===== config.mk =====
export PLATFORM = ihp-sg13g2
export DESIGN_NAME = pluto_spi_frame_engine
export DESIGN_NICKNAME = d
export VERILOG_FILES = /design/src/rtl/pluto_spi_frame_engine.sv
export SDC_FILE = /design/constraint.sdc
export NUM_CORES = 1
export LEC_CHECK = 0
export BUFFER_PORTS_ARGS = -buffer_cell sg13g2_buf_4
export CORE_MARGIN = 25
export CORE_UTILIZATION = 45
export CTS_BUF_LIST = sg13g2_buf_8 sg13g2_buf_16
export DETAILED_ROUTE_END_ITERATION = 7
export PLACE_DENSITY = 0.68
export SKIP_LAST_GASP = 1
export SYNTH_ARGS = -nofsm -noshare
export SYNTH_HDL_FRONTEND = slang
export SYNTH_SLANG_ARGS = --single-unit
export TNS_END_PERCENT = 10

===== constraint.sdc =====
create_clock -name clk -period 1.2 [get_ports clk]
set_input_delay 0.06 -clock clk [delete_from_list [all_inputs] [get_ports clk]]
set_output_delay 0.06 -clock clk [all_outputs]
set_load 0.02 [all_outputs]

===== src/rtl/pluto_spi_frame_engine.sv =====
// SPI mode-0 slave frame engine for the pluto stepgen: shifts a fixed-length byte frame, returns
// a start-of-frame snapshot of pos/din, and commits received settings only from a complete frame.
module pluto_spi_frame_engine #(
   parameter int N_AXES = 4,
   parameter int POS_W  = 21,
   parameter int VEL_W  = 12,
   parameter int T      = 4,
   parameter int DOUT_W = 10,
   parameter int DIN_W  = 16
) (
   input  logic                    clk,
   input  logic                    reset,
   input  logic                    sck,
   input  logic                    ssel,
   input  logic                    mosi,
   output logic                    miso,
   input  logic [N_AXES*POS_W-1:0] pos,
   input  logic [DIN_W-1:0]        din,
   output logic [N_AXES*VEL_W-1:0] vel,
   output logic [DOUT_W-1:0]       dout,
   output logic [T-1:0]            dirtime,
   output logic [T-1:0]            steptime,
   output logic                    step_pol,
   output logic [1:0]              tap,
   output logic                    wdt_kick,
   output logic                    frame_commit,
   output logic                    frame_err,
   output logic                    busy
);
   localparam int FB   = 4 * (N_AXES + 1);
   localparam int FBIT = 8 * FB;
   localparam int BC_W = $clog2(FB + 2);
   localparam int CW   = 32 * N_AXES;  // bit offset of the control word
   localparam logic [BC_W-1:0] FB_C  = BC_W'(FB);
   localparam logic [BC_W-1:0] FB1_C = BC_W'(FB + 1);

   typedef enum logic {S_IDLE, S_FRAME} state_t;

   state_t                  state_q, state_d;
   logic [2:0]              sck_sync_q, sck_sync_d;
   logic [2:0]              ssel_sync_q, ssel_sync_d;
   logic [BC_W-1:0]         byte_cnt_q, byte_cnt_d;
   logic [2:0]              bit_cnt_q, bit_cnt_d;
   logic                    load_pend_q, load_pend_d;
   logic [6:0]              rx_q, rx_d;
   logic [7:0]              tx_q, tx_d;
   logic [FBIT-1:0]         snap_q, snap_d;
   logic [FBIT-1:0]         shadow_q, shadow_d;
   logic [N_AXES*VEL_W-1:0] vel_q, vel_d;
   logic [DOUT_W-1:0]       dout_q, dout_d;
   logic [T-1:0]            dirtime_q, dirtime_d;
   logic [T-1:0]            steptime_q, steptime_d;
   logic                    step_pol_q, step_pol_d;
   logic [1:0]              tap_q, tap_d;
   logic                    wdt_kick_q, wdt_kick_d;
   logic                    frame_commit_q, frame_commit_d;
   logic                    frame_err_q, frame_err_d;
   logic [7:0]              frame_cnt_q, frame_cnt_d;
   logic [7:0]              err_cnt_q, err_cnt_d;

   logic                    sck_rise, sck_fall, ssel_rise, ssel_fall;
   logic [FBIT-1:0]         snap_now;
   logic [BC_W-1:0]         rd_idx;
   logic                    unused_shadow;

   // Synchronisers reset to 0, so a falling ssel edge can only be seen after ssel was sampled high.
   assign sck_rise  =  sck_sync_q[1]  & ~sck_sync_q[2];
   assign sck_fall  = ~sck_sync_q[1]  &  sck_sync_q[2];
   assign ssel_rise =  ssel_sync_q[1] & ~ssel_sync_q[2];
   assign ssel_fall = ~ssel_sync_q[1] &  ssel_sync_q[2];

   // Reserved and out-of-width frame fields are received but never drive an output.
   assign unused_shadow = ^shadow_q;

   always_comb begin
      snap_now = '0;
      for (int k = 0; k < N_AXES; k++) begin
         snap_now[k*32 +: 32] = 32'(pos[k*POS_W +: POS_W]);
      end
      snap_now[CW +: 32] = {err_cnt_q, frame_cnt_q, 16'(din)};
      rd_idx = (byte_cnt_q < FB_C) ? byte_cnt_q : '0;
   end

   always_comb begin
      sck_sync_d     = {sck_sync_q[1:0], sck};
      ssel_sync_d    = {ssel_sync_q[1:0], ssel};
      state_d        = state_q;
      byte_cnt_d     = byte_cnt_q;
      bit_cnt_d      = bit_cnt_q;
      load_pend_d    = load_pend_q;
      rx_d           = rx_q;
      tx_d           = tx_q;
      snap_d         = snap_q;
      shadow_d       = shadow_q;
      vel_d          = vel_q;
      dout_d         = dout_q;
      dirtime_d      = dirtime_q;
      steptime_d     = steptime_q;
      step_pol_d     = step_pol_q;
      tap_d          = tap_q;
      frame_cnt_d    = frame_cnt_q;
      err_cnt_d      = err_cnt_q;
      wdt_kick_d     = 1'b0;
      frame_commit_d = 1'b0;
      frame_err_d    = 1'b0;

      case (state_q)
         S_IDLE: begin
            if (ssel_fall) begin
               state_d     = S_FRAME;
               snap_d      = snap_now;
               byte_cnt_d  = '0;
               bit_cnt_d   = '0;
               load_pend_d = 1'b0;
               tx_d        = snap_now[7:0];
            end
         end
         S_FRAME: begin
            if (ssel_rise) begin
               state_d = S_IDLE;
               if (byte_cnt_q == FB_C && bit_cnt_q == 3'd0) begin
                  for (int k = 0; k < N_AXES; k++) begin
                     vel_d[k*VEL_W +: VEL_W] = shadow_q[k*32 +: VEL_W];
                  end
                  dout_d         = shadow_q[CW +: DOUT_W];
                  dirtime_d      = shadow_q[CW+16 +: T];
                  step_pol_d     = shadow_q[CW+23];
                  steptime_d     = shadow_q[CW+24 +: T];
                  wdt_kick_d     = shadow_q[CW+29];
                  tap_d          = shadow_q[CW+30 +: 2];
                  frame_commit_d = 1'b1;
                  frame_cnt_d    = frame_cnt_q + 8'd1;
               end else begin
                  frame_err_d = 1'b1;
                  if (err_cnt_q != 8'hFF) err_cnt_d = err_cnt_q + 8'd1;
               end
            end else if (sck_rise) begin
               rx_d      = {rx_q[5:0], mosi};
               bit_cnt_d = bit_cnt_q + 3'd1;
               if (bit_cnt_q == 3'd7) begin
                  if (byte_cnt_q < FB_C) shadow_d[{byte_cnt_q, 3'b000} +: 8] = {rx_q, mosi};
                  if (byte_cnt_q != FB1_C) byte_cnt_d = byte_cnt_q + BC_W'(1);
                  load_pend_d = 1'b1;
               end
            end else if (sck_fall) begin
               // byte_cnt already points at the next byte when a reload is pending
               if (load_pend_q) begin
                  tx_d        = (byte_cnt_q < FB_C) ? snap_q[{rd_idx, 3'b000} +: 8] : 8'h00;
                  load_pend_d = 1'b0;
               end else begin
                  tx_d = {tx_q[6:0], 1'b0};
               end
            end
         end
         default: state_d = S_IDLE;
      endcase
   end

   always_ff @(posedge clk) begin
      if (reset) begin
         state_q        <= S_IDLE;
         sck_sync_q     <= '0;
         ssel_sync_q    <= '0;
         byte_cnt_q     <= '0;
         bit_cnt_q      <= '0;
         load_pend_q    <= 1'b0;
         rx_q           <= '0;
         tx_q           <= '0;
         snap_q         <= '0;
         shadow_q       <= '0;
         vel_q          <= '0;
         dout_q         <= '0;
         dirtime_q      <= '0;
         steptime_q     <= '0;
         step_pol_q     <= 1'b0;
         tap_q          <= '0;
         wdt_kick_q     <= 1'b0;
         frame_commit_q <= 1'b0;
         frame_err_q    <= 1'b0;
         frame_cnt_q    <= '0;
         err_cnt_q      <= '0;
      end else begin
         state_q        <= state_d;
         sck_sync_q     <= sck_sync_d;
         ssel_sync_q    <= ssel_sync_d;
         byte_cnt_q     <= byte_cnt_d;
         bit_cnt_q      <= bit_cnt_d;
         load_pend_q    <= load_pend_d;
         rx_q           <= rx_d;
         tx_q           <= tx_d;
         snap_q         <= snap_d;
         shadow_q       <= shadow_d;
         vel_q          <= vel_d;
         dout_q         <= dout_d;
         dirtime_q      <= dirtime_d;
         steptime_q     <= steptime_d;
         step_pol_q     <= step_pol_d;
         tap_q          <= tap_d;
         wdt_kick_q     <= wdt_kick_d;
         frame_commit_q <= frame_commit_d;
         frame_err_q    <= frame_err_d;
         frame_cnt_q    <= frame_cnt_d;
         err_cnt_q      <= err_cnt_d;
      end
   end

   assign miso         = tx_q[7];
   assign busy         = (state_q == S_FRAME);
   assign vel          = vel_q;
   assign dout         = dout_q;
   assign dirtime      = dirtime_q;
   assign steptime     = steptime_q;
   assign step_pol     = step_pol_q;
   assign tap          = tap_q;
   assign wdt_kick     = wdt_kick_q;
   assign frame_commit = frame_commit_q;
   assign frame_err    = frame_err_q;
endmodule

===== ihp-sg13g2_excerpts/config.mk =====
# Some lines of ihp-sg13g2/config.mk
# The design's config.mk overrides what is set with ?=.
export DONT_USE_CELLS += \
sg13g2_lgcp_1 \
sg13g2_sighold \
sg13g2_slgcp_1 \
sg13g2_dfrbp_2
export IO_PLACER_V ?= Metal2
export IO_PLACER_H ?= Metal3
export CORE_MARGIN ?= 17.5
export PLACE_DENSITY ?= 0.65
export MIN_ROUTING_LAYER    ?= Metal2
export MAX_ROUTING_LAYER    ?= Metal5

===== ihp-sg13g2_excerpts/tech.lef =====
# Some lines of ihp-sg13g2/lef/sg13g2_tech.lef
LAYER Metal1
  TYPE ROUTING ;
  DIRECTION HORIZONTAL ;
  PITCH 0.42 ;
  WIDTH 0.16 ;
END Metal1
LAYER Metal2
  TYPE ROUTING ;
  DIRECTION VERTICAL ;
  PITCH 0.48 ;
  WIDTH 0.20 ;
END Metal2
LAYER Metal3
  TYPE ROUTING ;
  DIRECTION HORIZONTAL ;
  PITCH 0.42 ;
  WIDTH 0.20 ;
END Metal3
LAYER Metal4
  TYPE ROUTING ;
  DIRECTION VERTICAL ;
  PITCH 0.48 ;
  WIDTH 0.20 ;
END Metal4
LAYER Metal5
  TYPE ROUTING ;
  DIRECTION HORIZONTAL ;
  PITCH 0.42 ;
  WIDTH 0.20 ;
END Metal5
# Some lines of ihp-sg13g2/lef/sg13g2_stdcell.lef
SITE CoreSite
  CLASS CORE ;
  SIZE 0.48 BY 3.78 ;
END CoreSite

===== ihp-sg13g2_excerpts/setRC.tcl =====
# Some lines of ihp-sg13g2/setRC.tcl
# kohm/um and pF/um, for estimates until the routed wires are extracted.
set_layer_rc -layer Metal2 -resistance 2.53519E-03 -capacitance 1.69121E-04
set_layer_rc -layer Metal3 -resistance 1.54329E-03 -capacitance 1.82832E-04
set_layer_rc -layer Metal4 -resistance 6.31424E-04 -capacitance 1.66454E-04
set_layer_rc -layer Metal5 -resistance 6.84051E-04 -capacitance 8.57431E-05
set_wire_rc -signal -resistance 2.07259E-03 -capacitance 1.73072E-04
set_wire_rc -clock -resistance 2.48603E-03 -capacitance 1.44812E-04

===== ihp-sg13g2_excerpts/cells.lib =====
/* An excerpt, not the whole library; the values are those that the flow read. It holds, for a
   selection of cell families, the type with the most instances after synthesis (run 1). It also
   covers part of the worst setup path after layout (run 1). Delay tables are given for some arcs of
   that path. Everything else is left out. */
/* ihp-sg13g2/lib/sg13g2_stdcell_typ_1p20V_25C.lib */
library (sg13g2_stdcell_typ_1p20V_25C) {
  delay_model : table_lookup;
  capacitive_load_unit (1,pf);
  leakage_power_unit : "1pW";
  time_unit : "1ns";
  voltage_unit : "1V";
  nom_temperature : 25;
  nom_voltage : 1.2;
  operating_conditions (sg13g2_stdcell_typ_1p20V_25C) {
    process : 1;
    temperature : 25;
    voltage : 1.2;
  }
  lu_table_template (TIMING_DELAY_7x7ds1) {
    variable_1 : input_net_transition;
    variable_2 : total_output_net_capacitance;
  }
  cell (sg13g2_a21oi_1) {
    area : 9.072;
    cell_leakage_power : 114.477;
    pin (Y) {
      direction : "output";
      function : "!((A1*A2)+B1)";
    }
    pin (A1) {
      direction : "input";
      capacitance : 0.00301392;
    }
    pin (A2) {
      direction : "input";
      capacitance : 0.00304949;
    }
    pin (B1) {
      direction : "input";
      capacitance : 0.00287829;
    }
  }
  cell (sg13g2_buf_1) {
    area : 7.2576;
    cell_leakage_power : 110.317;
    pin (X) {
      direction : "output";
      function : "A";
    }
    pin (A) {
      direction : "input";
      capacitance : 0.00226339;
    }
  }
  cell (sg13g2_buf_8) {
    area : 23.5872;
    pin (X) {
      direction : "output";
      function : "A";
      timing () {
        related_pin : "A";
        timing_sense : positive_unate;
        timing_type : combinational;
        cell_rise (TIMING_DELAY_7x7ds1) {
          index_1 ("0.0186, 0.0966, 0.174, 0.3294, 0.6408, 1.263, 2.5074");
          index_2 ("0.001, 0.1872, 0.312, 0.5184, 0.864, 1.44, 2.4");
          values ( \
            "0.0558704, 0.128711, 0.172578, 0.244419, 0.365035, 0.565099, 0.898737", \
            "0.0936785, 0.167695, 0.211413, 0.283443, 0.403843, 0.604508, 0.938082", \
            "0.118276, 0.194256, 0.23788, 0.309986, 0.430223, 0.630608, 0.964049", \
            "0.153844, 0.234287, 0.277558, 0.348997, 0.468887, 0.668695, 1.00243", \
            "0.202884, 0.292883, 0.335451, 0.406911, 0.526009, 0.725633, 1.05896", \
            "0.269509, 0.377137, 0.419155, 0.489546, 0.608051, 0.806617, 1.13888", \
            "0.359444, 0.487487, 0.536873, 0.606497, 0.725066, 0.923544, 1.25452" \
          );
        }
      }
    }
    pin (A) {
      direction : "input";
      capacitance : 0.00856578;
    }
  }
  cell (sg13g2_dfrbpq_1) {
    area : 48.9888;
    cell_leakage_power : 510.516;
    pin (Q) {
      direction : "output";
      function : "IQ";
    }
    pin (CLK) {
      direction : "input";
      capacitance : 0.00276968;
    }
    pin (D) {
      direction : "input";
      capacitance : 0.00141962;
    }
    pin (RESET_B) {
      direction : "input";
      capacitance : 0.00508666;
    }
    ff (IQ,IQN) {
      clear : "RESET_B'";
      clocked_on : "CLK";
      next_state : "D";
    }
  }
  cell (sg13g2_nand2_1) {
    area : 7.2576;
    cell_leakage_power : 81.2456;
    pin (Y) {
      direction : "output";
      function : "!(A*B)";
    }
    pin (A) {
      direction : "input";
      capacitance : 0.00288593;
    }
    pin (B) {
      direction : "input";
      capacitance : 0.00297812;
    }
  }
  cell (sg13g2_nand2b_1) {
    area : 9.072;
    pin (Y) {
      direction : "output";
      function : "!(!A_N*B)";
      timing () {
        related_pin : "A_N";
        timing_sense : positive_unate;
        timing_type : combinational;
        cell_rise (TIMING_DELAY_7x7ds1) {
          index_1 ("0.0186, 0.0966, 0.174, 0.3294, 0.6408, 1.263, 2.5074");
          index_2 ("0.001, 0.0234, 0.039, 0.0648, 0.108, 0.18, 0.3");
          values ( \
            "0.0520899, 0.117563, 0.161084, 0.23316, 0.35317, 0.5536, 0.887144", \
            "0.0854411, 0.151485, 0.195193, 0.267197, 0.387421, 0.587662, 0.921631", \
            "0.106475, 0.173123, 0.216762, 0.288729, 0.409, 0.609352, 0.943071", \
            "0.136113, 0.205001, 0.248552, 0.320037, 0.440378, 0.640785, 0.97438", \
            "0.176159, 0.251246, 0.294552, 0.365985, 0.48575, 0.68581, 1.01954", \
            "0.230913, 0.318409, 0.361631, 0.432675, 0.552261, 0.75204, 1.08467", \
            "0.301708, 0.409804, 0.456663, 0.529058, 0.649462, 0.848381, 1.18183" \
          );
        }
      }
    }
    pin (A_N) {
      direction : "input";
      capacitance : 0.00224218;
    }
    pin (B) {
      direction : "input";
      capacitance : 0.00302537;
    }
  }
  cell (sg13g2_nor2_1) {
    area : 7.2576;
    cell_leakage_power : 82.9235;
    pin (Y) {
      direction : "output";
      function : "!(A+B)";
    }
    pin (A) {
      direction : "input";
      capacitance : 0.00304068;
    }
    pin (B) {
      direction : "input";
      capacitance : 0.00291906;
    }
  }
}

; After elaboration in Yosys (flattened, before gate mapping)
; Cells that the tools add are included.
[word_totals]
ff_bits = 395
latchBits = 0
ramBits = 0
mem_bits_ro = 0
inputBits = 105
output_inout_bits = 74
word_cells = 97
mem_count = 0
[op_classes]
addsub = 5
mul = 0
div = 0
n_lt_le_gt_ge = 1
n_eq_ne = 13
shift = 3
n_mux = 30
bitwise = 11
reduce_logical = 13
[ops]
columns = op, n
row1 = bitwise mux 160 bit, 1
row2 = variable shift 8 x 10 -> 160 bit (first input constant), 1
row3 = indexed part select 160 x 9 -> 8 bit, 1
row4 = indexed part select 8 x 10 -> 160 bit, 1
row5 = two-way mux 8 bit, 6
row6 = two-way mux 5 bit, 6
row7 = adder 8 x 1 -> 8 bit (second input constant), 2
row8 = case mux 8 bit (2 select lines), 1
row9 = AND reduction 4 bit, 3
row10 = negator 8 -> 10 bit, 1
row11 = case mux 5 bit (2 select lines), 1
row12 = AND reduction 5 bit, 2
row13 = two-way mux 1 bit, 9
row14 = two-way mux 3 bit, 3
row15 = AND reduction 3 bit, 3
row16 = inequality test 2 x 1 -> 1 bit (second input constant), 4
row17 = inequality test 8 bit (second input constant), 1
row18 = NOT 1 bit, 7
row19 = inequality test 2 bit (second input constant), 3
row20 = case mux 3 bit (2 select lines), 1
row21 = adder 5 x 1 -> 5 bit (second input constant), 1
row22 = == test 5 bit (second input constant), 1
row23 = less-than comparator 5 bit (second input constant), 1
row24 = inequality test 5 bit (second input constant), 1
row25 = 11 further kinds, 15

; Longest topological paths before layout
; Gate-level depths: netlist (run 1).
[depth]
word_depth = 9
mapped_depth = 11
depth_no_buf = 6

; Worst setup path before layout (run 1)
; OpenSTA, ideal clock, no wires.
[synth_path]
path_kind = register -> register
start = register bit_cnt_q[0]
end = register shadow_q[104]
setup_time_ns = 0.125
t_arrival_ns = 1.214
path_slack_ns = -0.138
path_stages_with_launch = 12
synth_period_minus_slack_ns = 1.338
path_cell_list = dfrbpq_1 buf_8 and3_1 buf_2 and4_1 buf_2 nand3b_1 buf_2 or2_1 buf_4 mux2_1 nor2b_1
[synth_via]
elab_chain_cells = 2
[synth_rtl]
columns = element, line_no
row1 = "start, declared", 43  ; logic [2:0] bit_cnt_q, bit_cnt_d;
row2 = "start signal, assigned", 187  ; bit_cnt_q <= bit_cnt_d;
row3 = == test 3 bit, 140  ; if (bit_cnt_q == 3'd7) begin
row4 = AND reduction 5 bit (no line), n/a
row5 = "end signal, assigned", 192  ; shadow_q <= shadow_d;
row6 = "end, declared", 48  ; logic [FBIT-1:0] shadow_q, shadow_d;
; Every way passes these cells.
; A chain may end at the register's enable or synchronous reset.

; Worst setup path in the final report (run 1)
[layout_path]
start = register byte_cnt_q[2]
end = register tx_q[3]
[layout_via]
elab_chain_cells = 9
[layout_rtl]
columns = element, line_no
row1 = "start, declared", 42  ; logic [BC_W-1:0] byte_cnt_q, byte_cnt_d;
row2 = "start signal, assigned", 186  ; byte_cnt_q <= byte_cnt_d;
row3 = less-than comparator 5 bit, "81, 148"
row4 = two-way mux 5 bit, 81  ; rd_idx = (byte_cnt_q < FB_C) ? byte_cnt_q : '0;
row5 = indexed part select 160 x 9 -> 8 bit, 148  ; tx_d = (byte_cnt_q < FB_C) ? snap_q[{rd_idx, 3'b000} +: 8] : 8'h00;
row6 = two-way mux 8 bit *, 148
row7 = two-way mux 8 bit *, 147  ; if (load_pend_q) begin
row8 = two-way mux 8 bit *, 145  ; end else if (sck_fall) begin
row9 = two-way mux 8 bit *, 137  ; end else if (sck_rise) begin
row10 = two-way mux 8 bit *, 119  ; if (ssel_rise) begin
row11 = case mux 8 bit (2 select lines) *, 107  ; case (state_q)
row12 = "end signal, assigned", 190  ; tx_q <= tx_d;
row13 = "end, declared", 46  ; logic [7:0] tx_q, tx_d;
; Every way passes the cells marked *; elsewhere a longest branch is shown, timed or not. The select of a mux whose other input is x is not followed.

; The excerpt's cells in the synthesized netlist (run 1)
[synth_cells_by_type]
columns = cell_type, n, area_um2
row1 = nand2_1, 486, 3527.2
row2 = dfrbpq_1, 305, 14941.6
row3 = a21oi_1, 272, 2467.6
row4 = buf_1, 100, 725.8
row5 = nor2_1, 62, 450.0
row6 = nand2b_1, 54, 489.9
row7 = buf_8, 4, 94.3
row8 = other types (30), 337, 3909.7
row9 = all cells, 1620, 26606.1

; Cell delays on the worst setup path of the routed design (run 1)
; Extracted parasitics: loads include the wires, and delays are computed at the effective capacitance, not at the whole load.
[layout_launch]
path_kind = register -> register
launch_clk_at_ns = 0.3064
[layout_arcs]
columns = cell_type, arc, edges, wire_delay_in_ns, input_slew_ns, load_cap_pF, cell_delay_ns, t_out_ns
row1 = dfrbpq_2, CLK to Q, rise to rise, 0.0000, 0.0258, 0.0292, 0.2149, 0.5213
row2 = buf_1, A to X, rise to rise, 0.0002, 0.0703, 0.0112, 0.1019, 0.6233
row3 = buf_8, A to X, rise to rise, 0.0002, 0.0552, 0.0590, 0.0958, 0.7193
row4 = buf_8, A to X, rise to rise, 0.0016, 0.0424, 0.0483, 0.0859, 0.8068
row5 = nand2b_1, A_N to Y, rise to rise, 0.0004, 0.0368, 0.0319, 0.1489, 0.9561
row6 = o21ai_1, A1 to Y, rise to fall, 0.0002, 0.1397, 0.0102, 0.1277, 1.0839
row7 = nor3_1, A to Y, fall to rise, 0.0002, 0.0867, 0.0119, 0.1967, 1.2808
row8 = nor4_2, B to Y, rise to fall, 0.0002, 0.1810, 0.0063, 0.0908, 1.3718
row9 = nor4_1, D to Y, fall to rise, 0.0001, 0.0609, 0.0035, 0.1146, 1.4865
[layout_capture]
t_arrival_ns = 1.4865
required_time_ns = 1.3650
path_slack_ns = -0.1215

==> results of run 1 <==
==> routing by layer <==
metal | vias up | GRT usage, % | routed length (um)
Metal1 | 6945 | - | -
Metal2 | 5953 | 24.1 | 33800
Metal3 | 285 | 14.6 | 26600
Metal4 | 2 | 0.0251 | 1820
Metal5 | - | 0 | 13
==> sequential cells by signal, indices dropped and copies added, names as in the netlist, 2 cells and up <==
name,count
bit_cnt_q,3
byte_cnt_q,5
dirtime,4
dout,10
err_cnt_q,8
frame_cnt_q,8
rx_q,7
sck_sync_q,3
shadow_q,70
snap_q,116
ssel_sync_q,3
steptime,4
tap,2
tx_q,8
vel,48
==> power breakdown <==
group / internal (mW) / switching, mW
Sequential: 13.9 / 0.0307
Combinational: 0.471 / 0.434
Clock: 5.50 / 2.95
Total: 19.8 / 3.42
==> stage by stage <==
step | power (mW) | setup TNS, ns | worst slack, ns | hold WS (ns)
3_5_place_dp | 14.7 | -17.95 | -0.207 | 0.225
6_report | 23.3 | -6.80 | -0.121 | 0.141
5_1_grt | 23.8 | -24.16 | -0.194 | 0.125
4_1_cts | 23.3 | -14.98 | -0.112 | 0.122
2_1_floorplan | 14.3 | -1.85 | -0.136 | 0.150
3_3_place_gp | 14.6 | -11.28 | -0.166 | 0.224
==> logic make-up after synthesis <==
| family | synth area share, % |
|---|---|
| and+or+nand+nor | 22.9 |
| AOI/OAI and AO/OA | 12.2 |
| DFF | 56.2 |
| buffers and inverters | 4.84 |
| muxes | 3.16 |
| xor gates and xnor gates | 0.709 |
| other | 0.0273 |
==> repair_timing <==
| action | CTS | global route |
|---|---|---|
| pin swaps | 20 | 19 |
| endpoints found under the hold margin | 108 | 0 |
| gates resized for setup | 76 | 64 |
| setup buffers | 5 | 20 |
| setup endpoints to repair | 258 | 293 |
| hold buffers | 103 | 0 |
==> layout make-up <==
cell class	instances	area (sq um)
Clock buffer	50	2070
Multi-Input combinational cell	1161	10700
Fill cell	2790	20000
Tie cell	305	2210
Timing Repair Buffer	599	7750
Sequential cell	305	15000
Clock inverter	1	5.44
Inverter	13	70.8
==> cells in the mapped netlist (14+ instances only) <==
cell        n
a21oi_1   272
buf_1     100
buf_2      23
dfrbpq_1  305
mux2_1     38
nand2_1   486
nand2b_1   54
nand3_1    22
nand3b_1   14
nor2_1     62
nor2b_1    30
nor3_1     24
o21ai_1    47
==> tightest hold or removal path: stages <==
cell	delay (ns)
buf_4	0.09
buf_8	0.09
buf_2	0.13
a21oi_2	0.04
==> final timing paths <==
kind	start	to	slack, ns	cells after the start
min	reset	shadow_q[133]$_SDFFE_PP0P_	0.14	4
max	byte_cnt_q[2]$_SDFFE_PP0P_	tx_q[3]$_SDFFE_PP0P_	-0.12	8
min reg2reg	ssel_sync_q[0]$_SDFF_PP0_	ssel_sync_q[1]$_SDFF_PP0_	0.26	1
max reg2reg	byte_cnt_q[2]$_SDFFE_PP0P_	tx_q[3]$_SDFFE_PP0P_	-0.12	8
==> out/results.ini, run 1 <==
[status]
status = complete, but fails checks
violations = negative setup slack

[placement]
port_buffers = 178
gp_congestion = 0.542
dpl.hpwl_um = 47400
post_dp_cell_area_sq_um = 33000
placedCellCount = 2256

[min_path]
hold_path_class = in2reg

[logic_synthesis]
ys_types = 37
yosys_warnings = 1
synthFlopType = dfrbpq_1
synth_area_sq_um = 26600
yosysSeqAreaShare_pct = 56.2
syn_area_per_cell_sq_um = 16.4
netlist.area_leader.share_pct = 56.2
synthTopCellsByArea = dfrbpq_1 (56%), nand2_1 (13%), a21oi_1 (9.3%), buf_1 (2.7%), mux2_1 (2.6%)
yosys.area.top_type = dfrbpq_1
netlist_instances = 1620
ys_ff_latch = 305

[timing]
relSlewSlack_pct = 89.4
min_period_ns = 1.32
rsz0062_at_grt = true
fin_ws_ns = -0.121
period_share_pct = 110
fmax_mhz = 757
drv_fanout = 0
skew_ns = 0.00878
finalHoldViolCount = 0
setup_viol = 135
drv_slew = 0
worstMarginPinSlew_ns = 0.265

[die]
io_pins = 179
coreArea_sq_um = 57700
fp.dieW_um = 293
die_area_sq_um = 85900
rows = 63
nWellTaps = 0
die_h_um = 293
start_util_pct = 46.1

[worst_setup_path]
cp_cell_sequence = buf_1 > buf_8 > buf_8 > nand2b_1 > o21ai_1 > nor3_1 > nor4_2 > nor4_1
required_ns = 1.37
crit_path_max_fanout = 8
slowest_delay_ns = 0.21
crit_type = reg2reg
path_delay_family = simple AND/OR/NAND/NOR gates
crit_top_cell = buf_8
critPathLaunchType = flop
arrival_ns = 1.49
crit_buf_inv = 3
slowest_stage = dfrbpq_2
end_kind = flop

[finish]
nets = 2538
area_growth_pct = 41.9
finalInstanceArea_sq_um = 37700
layout_commonest_cell = nand2_1
utilization_pct = 65.4
drive_gt1_share_pct = 18.7
num_antenna_cells = 0
final_cell_mix = nand2_1 (461), tiehi (305), dfrbpq_1 (296)
stdcell_count = 2434

[job]
drv_cap = 0

[drt]
avgViaCountPerCell = 5.42
drt_pass1_iterations = 4
routedWlPerCell_um = 25.5
drtAntennaViolNets = 0
drt_iter0_drc = 637
drc = 0
routed_wl_um = 62200
routed-via-count = 13200

[global_routing]
track_usage_pct = 9.43
antenna_found_initial = 0
overflow = 0
grt_pass1_vias = 13800
grt_pass1_wl_um = 94900
grt_max_degree = 9

[clocking]
clock_latency_ns = 0.31
clkSinkCount = 305
clock_path_buffers = 3
clk_pin_slew_ns = 0.03
htreeDepth = 3
cts_tree = built
clockRootBuffer = buf_8
cts_buffers = 48

[power]
ir_drop_mv = 9.81
power.leakage_nw = 1520
cellPowerDensity_nw_per_um2 = 616

(Power assumes the default switching activity.)
==> run 2, diff against run 1 <==
CORE_UTILIZATION = 53   (was 45)
PLACE_DENSITY = 0.79   (was 0.68)
==> out/results.ini, run 2 (same netlist as run 1, synthesis figures left out) <==
[finish]
nets = 2572  ; +1.3%
final_cell_mix = nand2_1 (449), tiehi (305), dfrbpq_1 (297)
layout_commonest_cell = nand2_1
num_antenna_cells = 0  ; unchanged
seq_area_sq_um = 15000  ; about the same
utilization_pct = 78.0  ; +13 points
fill_cells = 1885  ; -32%
stdcell_count = 2468  ; +1.4%
area_growth_pct = 43.4
top_register = snap_q
drive_gt1_share_pct = 20.2  ; +1.5 points
largest_register_ffs = 116  ; unchanged
multi_input_comb_area_sq_um = 10800  ; +1.2%

[min_path]
hold_end = vel[0]$_SDFFE_PP0P_
hp-start = reset
holdPathStages = 3  ; -1
hold_path_class = in2reg

[global_routing]
grt_max_degree = 9  ; unchanged
grt_pass1_vias = 14000  ; +1.6%
overflow = 0  ; unchanged
grt_pass1_wl_um = 101000  ; +6.8%
track_usage_pct = 11.4  ; +1.9 points
antenna_found_initial = 0  ; unchanged

[clocking]
clockRootBuffer = buf_8
clk_pin_slew_ns = 0.03  ; about the same
cts_tree = built
clock_latency_ns = 0.31  ; about the same
htreeDepth = 3  ; unchanged
cts_buffers = 48  ; unchanged
clkSinkCount = 305  ; unchanged
clock_path_buffers = 3  ; unchanged

[worst_setup_path]
slowest_delay_ns = 0.20  ; about the same
crit_type = reg2reg
startpoint = byte_cnt_q[3]$_SDFFE_PP0P_
critPathLaunchType = flop
cp_cell_sequence = buf_2 > o21ai_1 > buf_4 > and2_2 > o21ai_1 > buf_1 > nor4_1 > nand4_1 > o21ai_1
r2r_setup_slack_ns = -0.15  ; -0.02 ns
slowest_stage = nor4_1
required_ns = 1.37  ; about the same
end_kind = flop
r2r_end = tx_q[5]$_SDFFE_PP0P_
path_delay_family = simple AND/OR/NAND/NOR gates
crit_buf_inv = 3  ; unchanged
crit_top_cell = o21ai_1
r2r-start = byte_cnt_q[3]$_SDFFE_PP0P_
crit_path_max_fanout = 4  ; -4
path_depth = 9  ; +1
worst_r2r_path_depth = 9  ; +1
arrival_ns = 1.52  ; +0.03 ns

[power]
pwr-share-seq_pct = 59.7  ; about the same
power.leakage_nw = 996  ; -35%
pwr-share-clk_pct = 36.3  ; about the same
p_int_mw = 19.9  ; about the same
ir_drop_mv = 15.4  ; +57%
swShare_pct = 14.8  ; +0.13 points
switchingPower_mw = 3.45  ; +1.1%
power_frac_comb_pct = 4.0  ; about the same
cellPowerDensity_nw_per_um2 = 611  ; -0.92%

[timing]
fin_hold_ws_ns = 0.0578  ; -0.0836 ns
worstMarginPinSlew_ns = 0.290  ; +0.0253 ns
tns_ns = -11.60  ; -4.80 ns
setup_viol = 235  ; +74%
min_period_ns = 1.35  ; +0.0243 ns
relSlewSlack_pct = 88.4  ; -1.0 points
skew_ns = 0.00900  ; +0.000222 ns
fmax_mhz = 743  ; -1.8%
finalHoldViolCount = 0  ; unchanged
drv_slew = 0  ; unchanged
rsz0062_at_grt = true
drv_fanout = 0  ; unchanged
period_share_pct = 112  ; +2.0 points
fin_ws_ns = -0.146  ; -0.0243 ns

[placement]
place_ws_ns = -0.229  ; -0.0218 ns
placedCellCount = 2273  ; +0.75%
gp_congestion = 0.544  ; +0.37%
port_buffers = 178  ; unchanged
dpl.hpwl_um = 47800  ; +0.89%

[die]
die_area_sq_um = 75100  ; -13%
fp.dieW_um = 274  ; -6.5%
nWellTaps = 0  ; unchanged
coreArea_sq_um = 48900  ; -15%
io_pins = 179  ; unchanged
rows = 58  ; -7.9%
start_util_pct = 54.4  ; +8.3 points
die_h_um = 274  ; -6.5%

[job]
drv_cap = 0  ; unchanged

[drt]
drt_pass1_iterations = 5  ; +1
routed-via-count = 14100  ; +6.6%
routed_wl_um = 67400  ; +8.5%
drc = 0  ; unchanged
drt_iter0_drc = 901  ; +41%
wl_metal3_um = 26000  ; -2.0%
wl_metal4_um = 4740  ; +160%
drtAntennaViolNets = 0  ; unchanged
wl_metal2_um = 36600  ; +8.3%
avgViaCountPerCell = 5.69  ; +5.1%
top_layer_used = Metal5
routedWlPerCell_um = 27.3  ; +7.0%

[status]
violations = negative setup slack
status = complete, but fails checks

[run 2: cell count changes in the layout (fill, tap and decap cells not counted), moves of 3 or more]
cell / before / now
buf_1: 191 / 210
a21oi_1: 257 / 244
nand2_2: 33 / 45
nand2_1: 461 / 449
a21oi_2: 23 / 36
and2_1: 11 / 8
buf_4: 197 / 205
buf_8: 47 / 50
and2_2: 2 / 5
buf_2: 62 / 68
[run 2: worst max path at each step]
stage	slack [ns]	to
final	-0.15	tx_q[5]$_SDFFE_PP0P_
after CTS	-0.09	vel[28]$_SDFFE_PP0P_
after floorplan	-0.14	shadow_q[104]$_SDFFE_PP0P_
after global placement	-0.16	frame_cnt_q[7]$_SDFFE_PP0P_
after global routing	-0.17	tx_q[4]$_SDFFE_PP0P_
after detailed placement	-0.23	snap_q[52]$_SDFFE_PP0P_
[run 2: metrics by stage]
stage          power (mW)  cell area, sq um
2_1_floorplan        14.3             28800
3_3_place_gp         14.6             33200
3_5_place_dp         14.7             33200
4_1_cts              23.2             37700
5_1_grt              23.8             38200
6_report             23.3             38200
[run 2: area by class of cell]
cell class                      instances  area share (%)
Sequential cell                       305            39.2
Multi-Input combinational cell       1161            28.3
Timing Repair Buffer                  633            21.1
Tie cell                              305            5.80
Clock buffer                           50            5.43
Inverter                               13           0.185
Clock inverter                          1          0.0143
[run 2: repair_timing]
item	CTS	global route
gates resized for setup	107	70
hold endpoints to repair	107	0
pin swaps	26	23
setup endpoints to repair	269	289
hold buffers	103	0
setup buffers	24	19
[run 2: layer usage]
layer	track usage (%)	up-vias
Metal3	16.0	605
Metal5	0	-
Metal1	-	7020
Metal4	0.872	15
Metal2	30.2	6411
[run 2: tightest hold or removal path, cell delays in order]
cell	delay [ns]
buf_4	0.10
buf_1	0.12
a21oi_1	0.04
[run 2: power by group through the flow]
stage,Sequential (mW),Combinational (mW),Clock [mW]
after CTS,13.9,0.865,8.45
after detailed placement,14.0,0.640,0
final,13.9,0.942,8.45
after global routing,13.9,1.01,8.83
after floorplan,14.0,0.306,0
after global placement,14.0,0.624,0
